<file path="src/rtl/distram_delay_pkg.sv">
// Shared widths and FSM state encoding for the distributed-RAM delay line controller.
// No logic; constants and types only.
// Imported by the controller and its testbench.
package distram_delay_pkg;

    localparam int DELAY_W = 5;
    localparam int ADDR_W  = 5;

    // FILL: RAM still holds data from before the last reload; RUN: read side is valid.
    typedef enum logic {
        FILL = 1'b0,
        RUN  = 1'b1
    } state_t;

endpackage

</file>
<file path="src/rtl/distram_delay_ctrl.sv">
// Address/valid controller for a RAM-based delay line: write pointer leads read pointer by cur_delay.
// Latency: all outputs registered; ack/err appear the cycle after the request edge, data valid after delay+1 cycles.
// Backpressure: none; a request is accepted or rejected on the edge it is sampled, every cycle.
module distram_delay_ctrl
    import distram_delay_pkg::*;
#(
    parameter logic [DELAY_W-1:0] DEFAULT_DELAY = 5'd5
) (
    input  logic               clk_i,
    input  logic               rst_i,
    input  logic [DELAY_W-1:0] delay_i,
    input  logic               delay_req_i,
    output logic               delay_ack_o,
    output logic               delay_err_o,
    output logic [ADDR_W-1:0]  wraddr_o,
    output logic [ADDR_W-1:0]  rdaddr_o,
    output logic               dat_valid_o,
    output logic [DELAY_W-1:0] cur_delay_o
);

    // Declaration initialisers give power-up values identical to the reset values.
    state_t             state_q     = FILL;
    logic [DELAY_W-1:0] fill_cnt_q  = '0;
    logic [ADDR_W-1:0]  wraddr_q    = ADDR_W'(DEFAULT_DELAY);
    logic [ADDR_W-1:0]  rdaddr_q    = '0;
    logic [DELAY_W-1:0] cur_delay_q = DEFAULT_DELAY;
    logic               dat_valid_q = 1'b0;
    logic               ack_q       = 1'b0;
    logic               err_q       = 1'b0;

    state_t             state_d;
    logic [DELAY_W-1:0] fill_cnt_d;
    logic [ADDR_W-1:0]  wraddr_d;
    logic [ADDR_W-1:0]  rdaddr_d;
    logic [DELAY_W-1:0] cur_delay_d;
    logic               dat_valid_d;
    logic               ack_d;
    logic               err_d;
    logic               accept;

    // Next-state: reload on an accepted request, otherwise advance pointers and the fill count.
    always_comb begin
        state_d     = state_q;
        fill_cnt_d  = fill_cnt_q;
        wraddr_d    = wraddr_q;
        rdaddr_d    = rdaddr_q;
        cur_delay_d = cur_delay_q;
        ack_d       = 1'b0;
        err_d       = 1'b0;
        accept      = delay_req_i && (delay_i != '0);

        if (accept) begin
            // Restarting both pointers keeps wraddr - rdaddr == cur_delay by construction.
            rdaddr_d    = '0;
            wraddr_d    = ADDR_W'(delay_i);
            cur_delay_d = delay_i;
            fill_cnt_d  = '0;
            state_d     = FILL;
            ack_d       = 1'b1;
        end else begin
            rdaddr_d = rdaddr_q + ADDR_W'(1);
            wraddr_d = wraddr_q + ADDR_W'(1);
            err_d    = delay_req_i;
            if (state_q == FILL) begin
                // Count holds once RUN is reached; it is only meaningful during FILL.
                if (fill_cnt_q == cur_delay_q) begin
                    state_d = RUN;
                end else begin
                    fill_cnt_d = fill_cnt_q + DELAY_W'(1);
                end
            end
        end

        // Valid is a registered copy of the next state so it lines up with the RAM output register.
        dat_valid_d = (state_d == RUN);
    end

    // State and output registers with synchronous reset taking priority over any request.
    always_ff @(posedge clk_i) begin
        if (rst_i) begin
            state_q     <= FILL;
            fill_cnt_q  <= '0;
            wraddr_q    <= ADDR_W'(DEFAULT_DELAY);
            rdaddr_q    <= '0;
            cur_delay_q <= DEFAULT_DELAY;
            dat_valid_q <= 1'b0;
            ack_q       <= 1'b0;
            err_q       <= 1'b0;
        end else begin
            state_q     <= state_d;
            fill_cnt_q  <= fill_cnt_d;
            wraddr_q    <= wraddr_d;
            rdaddr_q    <= rdaddr_d;
            cur_delay_q <= cur_delay_d;
            dat_valid_q <= dat_valid_d;
            ack_q       <= ack_d;
            err_q       <= err_d;
        end
    end

    assign delay_ack_o = ack_q;
    assign delay_err_o = err_q;
    assign wraddr_o    = wraddr_q;
    assign rdaddr_o    = rdaddr_q;
    assign dat_valid_o = dat_valid_q;
    assign cur_delay_o = cur_delay_q;

endmodule

</file>
<file path="config.mk">
export PLATFORM = ihp-sg13g2
export DESIGN_NAME = distram_delay_ctrl
export DESIGN_NICKNAME = d
export VERILOG_FILES = /design/src/rtl/distram_delay_pkg.sv /design/src/rtl/distram_delay_ctrl.sv
export SDC_FILE = /design/constraint.sdc
export NUM_CORES = 1
export LEC_CHECK = 0
export BUFFER_PORTS_ARGS = -buffer_cell sg13g2_buf_2
export CAP_MARGIN = 20
export CORE_AREA = 20 20 83 86
export DETAILED_ROUTE_END_ITERATION = 7
export DIE_AREA = 0 0 103 106
export GPL_TIMING_DRIVEN = 0
export PLACE_DENSITY = 0.8
export SLEW_MARGIN = 20
export SYNTH_ARGS = -nofsm -noshare
export SYNTH_HDL_FRONTEND = slang
export SYNTH_SLANG_ARGS = --single-unit
</file>
<file path="constraint.sdc">
create_clock -name clk_i -period 2.5 [get_ports clk_i]
set_input_delay 0.5 -clock clk_i [delete_from_list [all_inputs] [get_ports clk_i]]
set_output_delay 0.5 -clock clk_i [all_outputs]
set_load 0.05 [all_outputs]
</file>
# Word level (Yosys, flattened, before mapping)
# Cells that the tools add are included.
# word_totals
wordCells	21
ff_bits	23
out_inout_bits	18
# op_classes
n_eq_ne	1
muxes	4
n_reduce_logical	4
bitwise_logic	2
n_addsub	3
# ops
operator	count
$add 5x1->5 const B	3
$eq 5x5->1	1
$mux 5	1
$reduce_bool 5->1	1
$mux 1	3
$not 1->1	2
$reduce_and 2->1	1
$reduce_or 2->1	1
$logic_and 1x1->1	1

# Longest topological paths before layout
# Gate-level depths: netlist of the first run.
# depth
depth_word	3
ltp_mapped	5

# Worst setup path before layout of the first run
# OpenSTA, ideal clock, no wires.
# synth_timing
path_kind	input-to-reg
start	in delay_i[3]
end	reg wraddr_q[2] (netlist: wraddr_o[2])
arrival_time_ps	1034
slack_ps	1347
path_buffers	0
cell_stages	4
cell_sequence	nor4_2 > a21o_2 > mux2_1 > or2_1
# synth_between
elab_chain_cells	3
# synth_lines
element	line	text
start, declared	distram_delay_ctrl.sv:11	input logic [DELAY_W-1:0] delay_i,
$reduce_bool 5->1	distram_delay_ctrl.sv:50	accept = delay_req_i && (delay_i != '0);
$logic_and 1x1->1	distram_delay_ctrl.sv:50	
$mux 5	distram_delay_ctrl.sv:52	if (accept) begin
end signal, assigned	distram_delay_ctrl.sv:83	wraddr_q <= ADDR_W'(DEFAULT_DELAY);
end signal, assigned	distram_delay_ctrl.sv:92	wraddr_q <= wraddr_d;
end, declared	distram_delay_ctrl.sv:24	logic [ADDR_W-1:0] wraddr_q = ADDR_W'(DEFAULT_DELAY);
# No other way between the ends.
# A chain may end at the register's enable or synchronous reset.

# Final worst setup path of the first run
# layout_timing
start	in delay_i[3]
end	reg fill_cnt_q[3]
# layout_between
elab_chain_cells	3
# layout_lines
element	line	text
$reduce_bool 5->1	distram_delay_ctrl.sv:50	
$logic_and 1x1->1	distram_delay_ctrl.sv:50	
$reduce_or 2->1 (no line)	-	
end signal, assigned	distram_delay_ctrl.sv:91	fill_cnt_q <= fill_cnt_d;
end, declared	distram_delay_ctrl.sv:23	logic [DELAY_W-1:0] fill_cnt_q = '0;
# No other way between the ends.

==> results of run 1 <==
-- critical path, stage by stage --
cell and delay, ns:
buf_2 0.07, nor4_2 0.18, a21oi_1 0.13, buf_4 0.10
buf_1 0.14, nor3_1 0.13, mux2_1 0.12
-- per-stage QoR --
step	hold WS (ns)	area (um2)	utilization, %
global placement	0.3139	2486	65.87
global route	0.3553	2566	67.98
CTS	0.3394	2566	67.98
finish	0.3375	2566	67.98
detailed placement	0.3204	2515	66.63
floorplan	0.3651	2259	-
-- state kept, by name, summed over array words and instances (netlist names) --
name / flops
wraddr_o: 5
delay_ack_o: 1
dat_valid_o: 1
delay_err_o: 1
cur_delay_o: 5
fill_cnt_q: 5
rdaddr_o: 5
-- cells by family (layout without fill, tap and decap cells) --
family / after synthesis / after routing / synth area share [%]
compound gates: 18 / 18 / 8.470
xor+xnor: 12 / 12 / 8.297
buf+inv: 13 / 48 / 4.840
flops: 23 / 23 / 53.67
mux: 6 / 6 / 5.186
other cells: 1 / 23 / 0.3457
simple gates: 45 / 45 / 19.19
-- per-layer routing --
| metal | global-route usage, % | up-vias | part of all wire, % |
|---|---|---|---|
| Metal3 | 7.044 | 19 | 40 |
| Metal4 | 0 | 0 | 2.3 |
| Metal1 | - | 505 | - |
| Metal5 | 0 | - | 0 |
| Metal2 | 13.47 | 370 | 57 |
-- report_power, final --
group / internal (mW) / switching (mW) / total [mW]
Sequential: 0.508 / 0.0109 / 0.518
Combinational: 0.0306 / 0.0553 / 0.0860
Clock: 0.0412 / 0.0727 / 0.114
-- how the worst min path moves through the flow --
stage,start,slack (ns),end
4_1_cts,rdaddr_o[0],0.34,rdaddr_o[0]
6_report,cur_delay_o[3],0.34,cur_delay_o[3]
3_3_place_gp,cur_delay_o[1],0.31,cur_delay_o[1]
2_1_floorplan,fill_cnt_q[4],0.37,fill_cnt_q[4]
3_5_place_dp,cur_delay_o[4],0.32,cur_delay_o[4]
5_1_grt,cur_delay_o[4],0.36,cur_delay_o[4]
-- cell type report --
type	instances	area [um2]	area share (%)
plain buffers	4	52.62	2.051
clock buffers	5	45.36	1.768
clock inverters	1	5.443	0.2122
inverters	9	48.99	1.909
multi-input cells	81	863.7	33.66
flip-flops and latches	23	1127	43.92
tie cells	23	166.9	6.506
repair buffers	29	255.8	9.972
-- cells in the final DEF (no fill, tap or decap) --
cell      instances
nor4_2            1
tiehi            23
mux2_1            6
nor3_1           10
nand4_1           4
xnor2_1           3
and2_1            1
inv_1            10
nand3_1           3
xor2_1            9
buf_2            30
nand2b_2          1
nor2_1           10
buf_4             1
a221oi_1          1
dfrbpq_1         23
a21oi_1          14
nand2b_1          2
nor3_2            1
buf_8             1
or2_1             1
nand2_1          11
o21ai_1           1
buf_1             6
a21o_2            1
a21o_1            1
==> results.yml, run 1 <==
synth:
  postSynthCellCount: 118
  seq_area_frac_synth_pct: 53.67
  synth.distinct_cells: 25
  synthTopCellsByArea: "dfrbpq_1, xor2_1, a21oi_1"
  yosysWarnings: 1
  avgSynthCellArea_um2: 17.79
  synth_commonest_cells: "dfrbpq_1, a21oi_1, nand2_1"
  synth_top_flop_cell: "dfrbpq_1"
  synth_top_area_cell: "dfrbpq_1"
  yosysMostFrequentCell: "dfrbpq_1"
  ys_ff_latch: 23
  netlist_area_um2: 2099
  synth_top_area_share_pct: 53.67
drt:
  wirelength_um: 3474
  drt_iter0_drc: 61
  wl_per_cell_um: 19.85
  dr_wl_metal3_um: 1401
  drcViolationCount: 0
  vias: 894
  wl_metal4_um: 80
  vias_per_cell: 5.109
  drt-metal2-wl_um: 1991
  drtPass1Iterations: 4
  postRouteAntennaNets: 0
die:
  io_pins: 26
  die_height_um: 106
  die_x_um: 103
  rows: 16
  tap_cells: 0
  die-area_um2: 10920
  start_util_pct: 55.63
  core_area_um2: 3774
clock_network:
  root_buffer: "buf_2"
  htreeDepth: 2
  cts_tree: "built"
  cts_resized: 0
  clockBufferDepth: 2
  numCtsBuffers: 5
  cts_hold_buf: 0
  path_clk_slew_ns: 0.07
  cts.sink_count: 23
  cts_setup_buffers: 0
  clkLatencyLatePin_ns: 0.19
critical_path:
  endpoint: "fill_cnt_q[3]"
  worstSetupPathType: "in -> reg"
  critPathRequiredTime_ns: 2.58
  reg2regPathDepth: 4
  cp_max_fo: 8
  startpoint_type: "input port"
  crit_start: "delay_i[3]"
  r2r_end: "fill_cnt_q[0]"
  ff2ff_setup_slack_ns: 1.53
  end_kind: "register"
  rr_startpoint: "fill_cnt_q[0]"
  cp.arrival_ns: 1.37
timing:
  final-setup-viol-count: 0
  relSlewSlack_pct: 92.70
  drv_fanout: 0
  final-max-slew-violation-count: 0
  finalSetupTns_ns: 0
  fin_crit_ns: 1.287
  finalCritPeriodShare_pct: 51.49
  setup_ws_ns: 1.213
  fmax_mhz: 776.8
  hold_viol: 0
  rsz0062_at_grt: "false"
  skew_ns: 0.002635
  tightest_slew_ns: 0.1830
placement:
  dp_hpwl_um: 2811
  port_buffers: 25
  place_ws_ns: 1.007
  dp_cells: 169
  gp_congestion: 0.5376
hold_path:
  holdCritPathClass: "reg -> reg"
  min_path_cells: 2
outcome:
  status: "completed"
grt:
  grt_pass1_wl_um: 5745
  antenna_found_initial: 0
  grt_max_degree: 9
  grt-ovfl-total: 0
  grtUsageTotal_pct: 4.884
  grt_pass1_vias: 910
pwr:
  p_per_area_nw_per_um2: 280.0
  p_leak_nw: 86.99
  irDropWorstVdd_v: 0.002097
  power.total_mw: 0.7184
cells_and_area:
  fin_nets: 184
  fillers: 187
  final_cells: 175
  diodes: 0
  area_delta_synth_final_pct: 22.21
  drive_gt1_share_pct: 20.57
run:
  maxCapViolCount: 0
(Power assumes the default switching activity.)
==> inputs of run 2 (changes only) <==
CORE_AREA = unset   (was 20 20 83 86)
CORE_MARGIN = 20   (was unset)
CORE_UTILIZATION = 54   (was unset)
DIE_AREA = unset   (was 0 0 103 106)
clock period = 1.2 ns   (was 2.5 ns; I/O delays follow)
==> results.yml, run 2 (same netlist as run 1, synthesis figures left out) <==
outcome:
  status: "completed"
drt:
  drtPass1Iterations: 4
  vias_per_cell: 5.223
  wirelength_um: 3662
  vias: 914
  postRouteAntennaNets: 0
  drcViolationCount: 0
  wl_per_cell_um: 20.93
  drt_iter0_drc: 61
cells_and_area:
  fin_nets: 184
  area_delta_synth_final_pct: 22.21
  final_cell_area_um2: 2566
  final_cell_mix: "buf_2, dfrbpq_1, tiehi, a21oi_1, nand2_1"
  drive_gt1_share_pct: 20.57
  final_cells: 175
  final_common_cell: "buf_2"
  diodes: 0
  utilization_pct: 73.07
pwr:
  irDropWorstVdd_v: 0.004799
  power_switching_mw: 0.2867
  p_int_mw: 1.207
  power.total_mw: 1.494
  switching_share_pct: 19.19
  pwr-share-seq_pct: 72.3
  p_comb_share_pct: 12.1
  p_per_area_nw_per_um2: 582.4
  clkPwrFrac_pct: 15.6
  p_leak_nw: 71.56
die:
  die_x_um: 102.4
  io_pins: 26
  rows: 15
  die-area_um2: 10480
  start_util_pct: 59.79
  tap_cells: 0
  core_area_um2: 3511
  die_height_um: 102.4
clock_network:
  htreeDepth: 2
  path_clk_slew_ns: 0.06
  numCtsBuffers: 5
  clkLatencyLatePin_ns: 0.19
  cts_hold_buf: 0
  cts_tree: "built"
  root_buffer: "buf_2"
  cts.sink_count: 23
  clockBufferDepth: 2
  cts_setup_buffers: 0
  cts_resized: 0
critical_path:
  worst_path_max_delay_cell: "nor4_2"
  cp_cell_sequence: "buf_2 > nor4_2 > a21o_2 > buf_8 > buf_1 > nand2b_2 > nor2_1"
  crit_start: "delay_i[3]"
  end_kind: "register"
  reg2regPathDepth: 4
  critPathRequiredTime_ns: 1.27
  rr_startpoint: "fill_cnt_q[0]"
  slowest_delay_ns: 0.16
  worstSetupPathType: "in -> reg"
  startpoint_type: "input port"
  cp_max_fo: 8
  cp.arrival_ns: 1.12
  r2r_end: "fill_cnt_q[0]"
  ff2ff_setup_slack_ns: 0.22
placement:
  port_buffers: 25
  dp_cells: 169
  place_ws_ns: -0.03454
  dp_hpwl_um: 2973
  place_area_um2: 2515
  gp_congestion: 0.4984
timing:
  relSlewSlack_pct: 91.33
  drv_fanout: 0
  hold_viol: 0
  tightest_slew_ns: 0.2175
  rsz0062_at_grt: "false"
  finalSetupTns_ns: 0
  skew_ns: 0.002917
  final-setup-viol-count: 0
  final-max-slew-violation-count: 0
  fmax_mhz: 956.9
  fin_crit_ns: 1.045
  setup_ws_ns: 0.1550
  hold_ws_ns: 0.2589
  finalCritPeriodShare_pct: 87.09
grt:
  antenna_found_initial: 0
  grt_max_degree: 9
  grt_pass1_wl_um: 5716
  grt-ovfl-total: 0
  grtUsageTotal_pct: 5.088
  grt_pass1_vias: 898
run:
  maxCapViolCount: 0
hold_path:
  min-delay-start: "delay_i[1]"
  worstHoldEndpoint: "wraddr_o[1]"
  holdCritPathClass: "in -> reg"
  min_path_cells: 3
==> run 2: cell counts in the layout (fill, tap and decap cells not counted) <==
No cell type changed its count.
==> run 2: power groups by stage <==
stage | registers [mW] | logic (mW) | clock network [mW]
finish | 1.08 | 0.181 | 0.233
global route | 1.08 | 0.194 | 0.267
CTS | 1.08 | 0.180 | 0.244
detailed placement | 1.10 | 0.180 | 0
global placement | 1.10 | 0.171 | 0
floorplan | 1.14 | 0.0786 | 0
==> run 2: critical path: cells and delay by family <==
| kind | cells | cell delay [ns] |
|---|---|---|
| AO/OA/AOI/OAI | 1 | 0.16 |
| buffers and inverters | 3 | 0.31 |
| AND/OR/NAND/NOR | 3 | 0.40 |
==> run 2: worst max path at each step <==
stage,end
2_1_floorplan,fill_cnt_q[0]
3_3_place_gp,fill_cnt_q[4]
3_5_place_dp,dat_valid_o
4_1_cts,dat_valid_o
5_1_grt,delay_err_o
6_report,dat_valid_o
==> run 2: cell type report <==
type	count	area (um2)
fill	163	945.3
sequential	23	1127
timing repair buffer	29	255.8
clock buffer	5	45.36
inverter	9	48.99
multi-input combinational	81	863.7
clock inverter	1	5.443
buffer	4	52.62
tie	23	166.9
==> run 2: metal layers <==
layer	global-route usage, %	up-vias	part of all wire [%]	wire length (um)
Metal4	0	0	1.6	57
Metal5	0	-	0	0
Metal3	6.806	11	39	1441
Metal1	-	504	-	-
Metal2	14.59	399	59	2162
==> inputs of run 3 (changes only) <==
CAP_MARGIN = 5   (was 20)
CORE_UTILIZATION = 50   (was 54)
PLACE_DENSITY = 0.75   (was 0.8)
==> results.yml, run 3 (same netlist as run 1, synthesis figures left out) <==
cells_and_area:
  regArea_um2: 1127
  fillers: 221
  fin_nets: 184
  final_cells: 175
  final_cell_area_um2: 2566
  diodes: 0
  multi_input_area_um2: 863.7
  final_cell_mix: "buf_2, dfrbpq_1, tiehi, a21oi_1, nand2_1"
  final_common_cell: "buf_2"
  drive_gt1_share_pct: 20.57
  area_delta_synth_final_pct: 22.21
critical_path:
  startpoint_type: "input port"
  cp.arrival_ns: 1.15
  critPathRequiredTime_ns: 1.26
  reg2regPathDepth: 4
  slowest_delay_ns: 0.17
  ff2ff_setup_slack_ns: 0.21
  rr_startpoint: "fill_cnt_q[1]"
  timing.critical_path.buf_inv: 3
  worst_path_max_delay_cell: "nor4_2"
  end_kind: "register"
  cp_max_fo: 8
  worstSetupPathType: "in -> reg"
  cp_cell_sequence: "buf_2 > nor4_2 > a21o_2 > buf_8 > buf_1 > nand2b_2 > nor2_1"
  r2r_end: "fill_cnt_q[0]"
  crit_family: "simple AND/OR/NAND/NOR gates"
pwr:
  irDropWorstVdd_v: 0.003554
  p_per_area_nw_per_um2: 585.1
  power.total_mw: 1.501
  p_leak_nw: 89.76
clock_network:
  path_clk_slew_ns: 0.06
  htreeDepth: 2
  cts.sink_count: 23
  clkLatencyLatePin_ns: 0.19
  cts_tree: "built"
  numCtsBuffers: 5
  cts_hold_buf: 0
  cts_setup_buffers: 0
  root_buffer: "buf_2"
  clockBufferDepth: 2
  cts_resized: 0
placement:
  port_buffers: 25
  dp_hpwl_um: 3189
  gp_congestion: 0.5108
  place_area_um2: 2515
  dp_cells: 169
die:
  die-area_um2: 10980
  tap_cells: 0
  die_x_um: 104.8
  io_pins: 26
  core_area_um2: 3890
  rows: 16
  die_height_um: 104.8
  start_util_pct: 53.96
timing:
  finalSetupTns_ns: 0
  rsz0062_at_grt: "false"
  drv_fanout: 0
  fin_crit_ns: 1.090
  tightest_slew_ns: 0.1864
  finalCritPeriodShare_pct: 90.85
  fmax_mhz: 917.3
  final-max-slew-violation-count: 0
  skew_ns: 0.005638
  relSlewSlack_pct: 92.57
  hold_viol: 0
  final-setup-viol-count: 0
hold_path:
  worstHoldEndpoint: "wraddr_o[4]"
  min-delay-start: "delay_i[4]"
  min_path_cells: 3
  holdCritPathClass: "in -> reg"
grt:
  grt_max_degree: 9
  grtUsageTotal_pct: 5.453
  grt_pass1_vias: 991
  grt_pass1_wl_um: 6314
  antenna_found_initial: 0
  grt-ovfl-total: 0
drt:
  drtPass1Iterations: 4
  postRouteAntennaNets: 0
  vias_per_cell: 5.103
  wirelength_um: 3870
  drt_iter0_drc: 73
  drcViolationCount: 0
  wl_per_cell_um: 22.11
  vias: 893
outcome:
  status: "completed"
run:
  maxCapViolCount: 0
[run 3: cell counts in the layout (fill, tap and decap cells not counted)]
Identical to the previous run, type by type.
[run 3: routing by layer]
metal   wire length [um]  share of wire [%]  GRT usage [%]  up-vias
Metal1                 -                  -              -      507
Metal2              2353                 61          15.63      373
Metal3              1427                 37          7.169       13
Metal5                 0                  0              0        -
Metal4                89                2.3         0.2259        0
[run 3: worst max path at each step]
| stage | cells after the start | from | slack [ns] | to |
|---|---|---|---|---|
| 5_1_grt | 7 | delay_i[3] | 0.05 | rdaddr_o[4] |
| 6_report | 7 | delay_i[3] | 0.11 | rdaddr_o[4] |
| 2_1_floorplan | 4 | cur_delay_o[1] | 0.22 | fill_cnt_q[0] |
| 4_1_cts | 7 | delay_i[3] | 0.11 | rdaddr_o[4] |
| 3_3_place_gp | 6 | delay_i[3] | 0.18 | fill_cnt_q[2] |
| 3_5_place_dp | 7 | delay_i[3] | -0.1 | rdaddr_o[4] |
[run 3: where the power goes]
part	total (mW)	switching, mW	internal [mW]
Combinational	0.181	0.117	0.0638
Sequential	1.08	0.0235	1.06
Clock	0.240	0.154	0.0859
[run 3: final cells by class]
type / instances / area share [%]
buffer: 4 / 2.051
inverter: 9 / 1.909
clock buffer: 5 / 1.768
tie: 23 / 6.506
clock inverter: 1 / 0.2122
sequential: 23 / 43.92
timing repair buffer: 29 / 9.972
multi-input combinational: 81 / 33.66
[run 3: stage by stage]
step                hold WS (ns)  setup slack [ns]  utilization [%]
detailed placement        0.3133          -0.09602            64.65
CTS                       0.2500            0.1092            65.95
floorplan                 0.3583            0.2237                -
global placement          0.3146            0.1779            63.90
finish                    0.2580            0.1098            65.95
global route              0.2522           0.05423            65.95
[run 3: tightest hold or removal path: stages]
cell and delay [ns]:
buf_2 0.07, nand2_1 0.05, a21oi_1 0.06
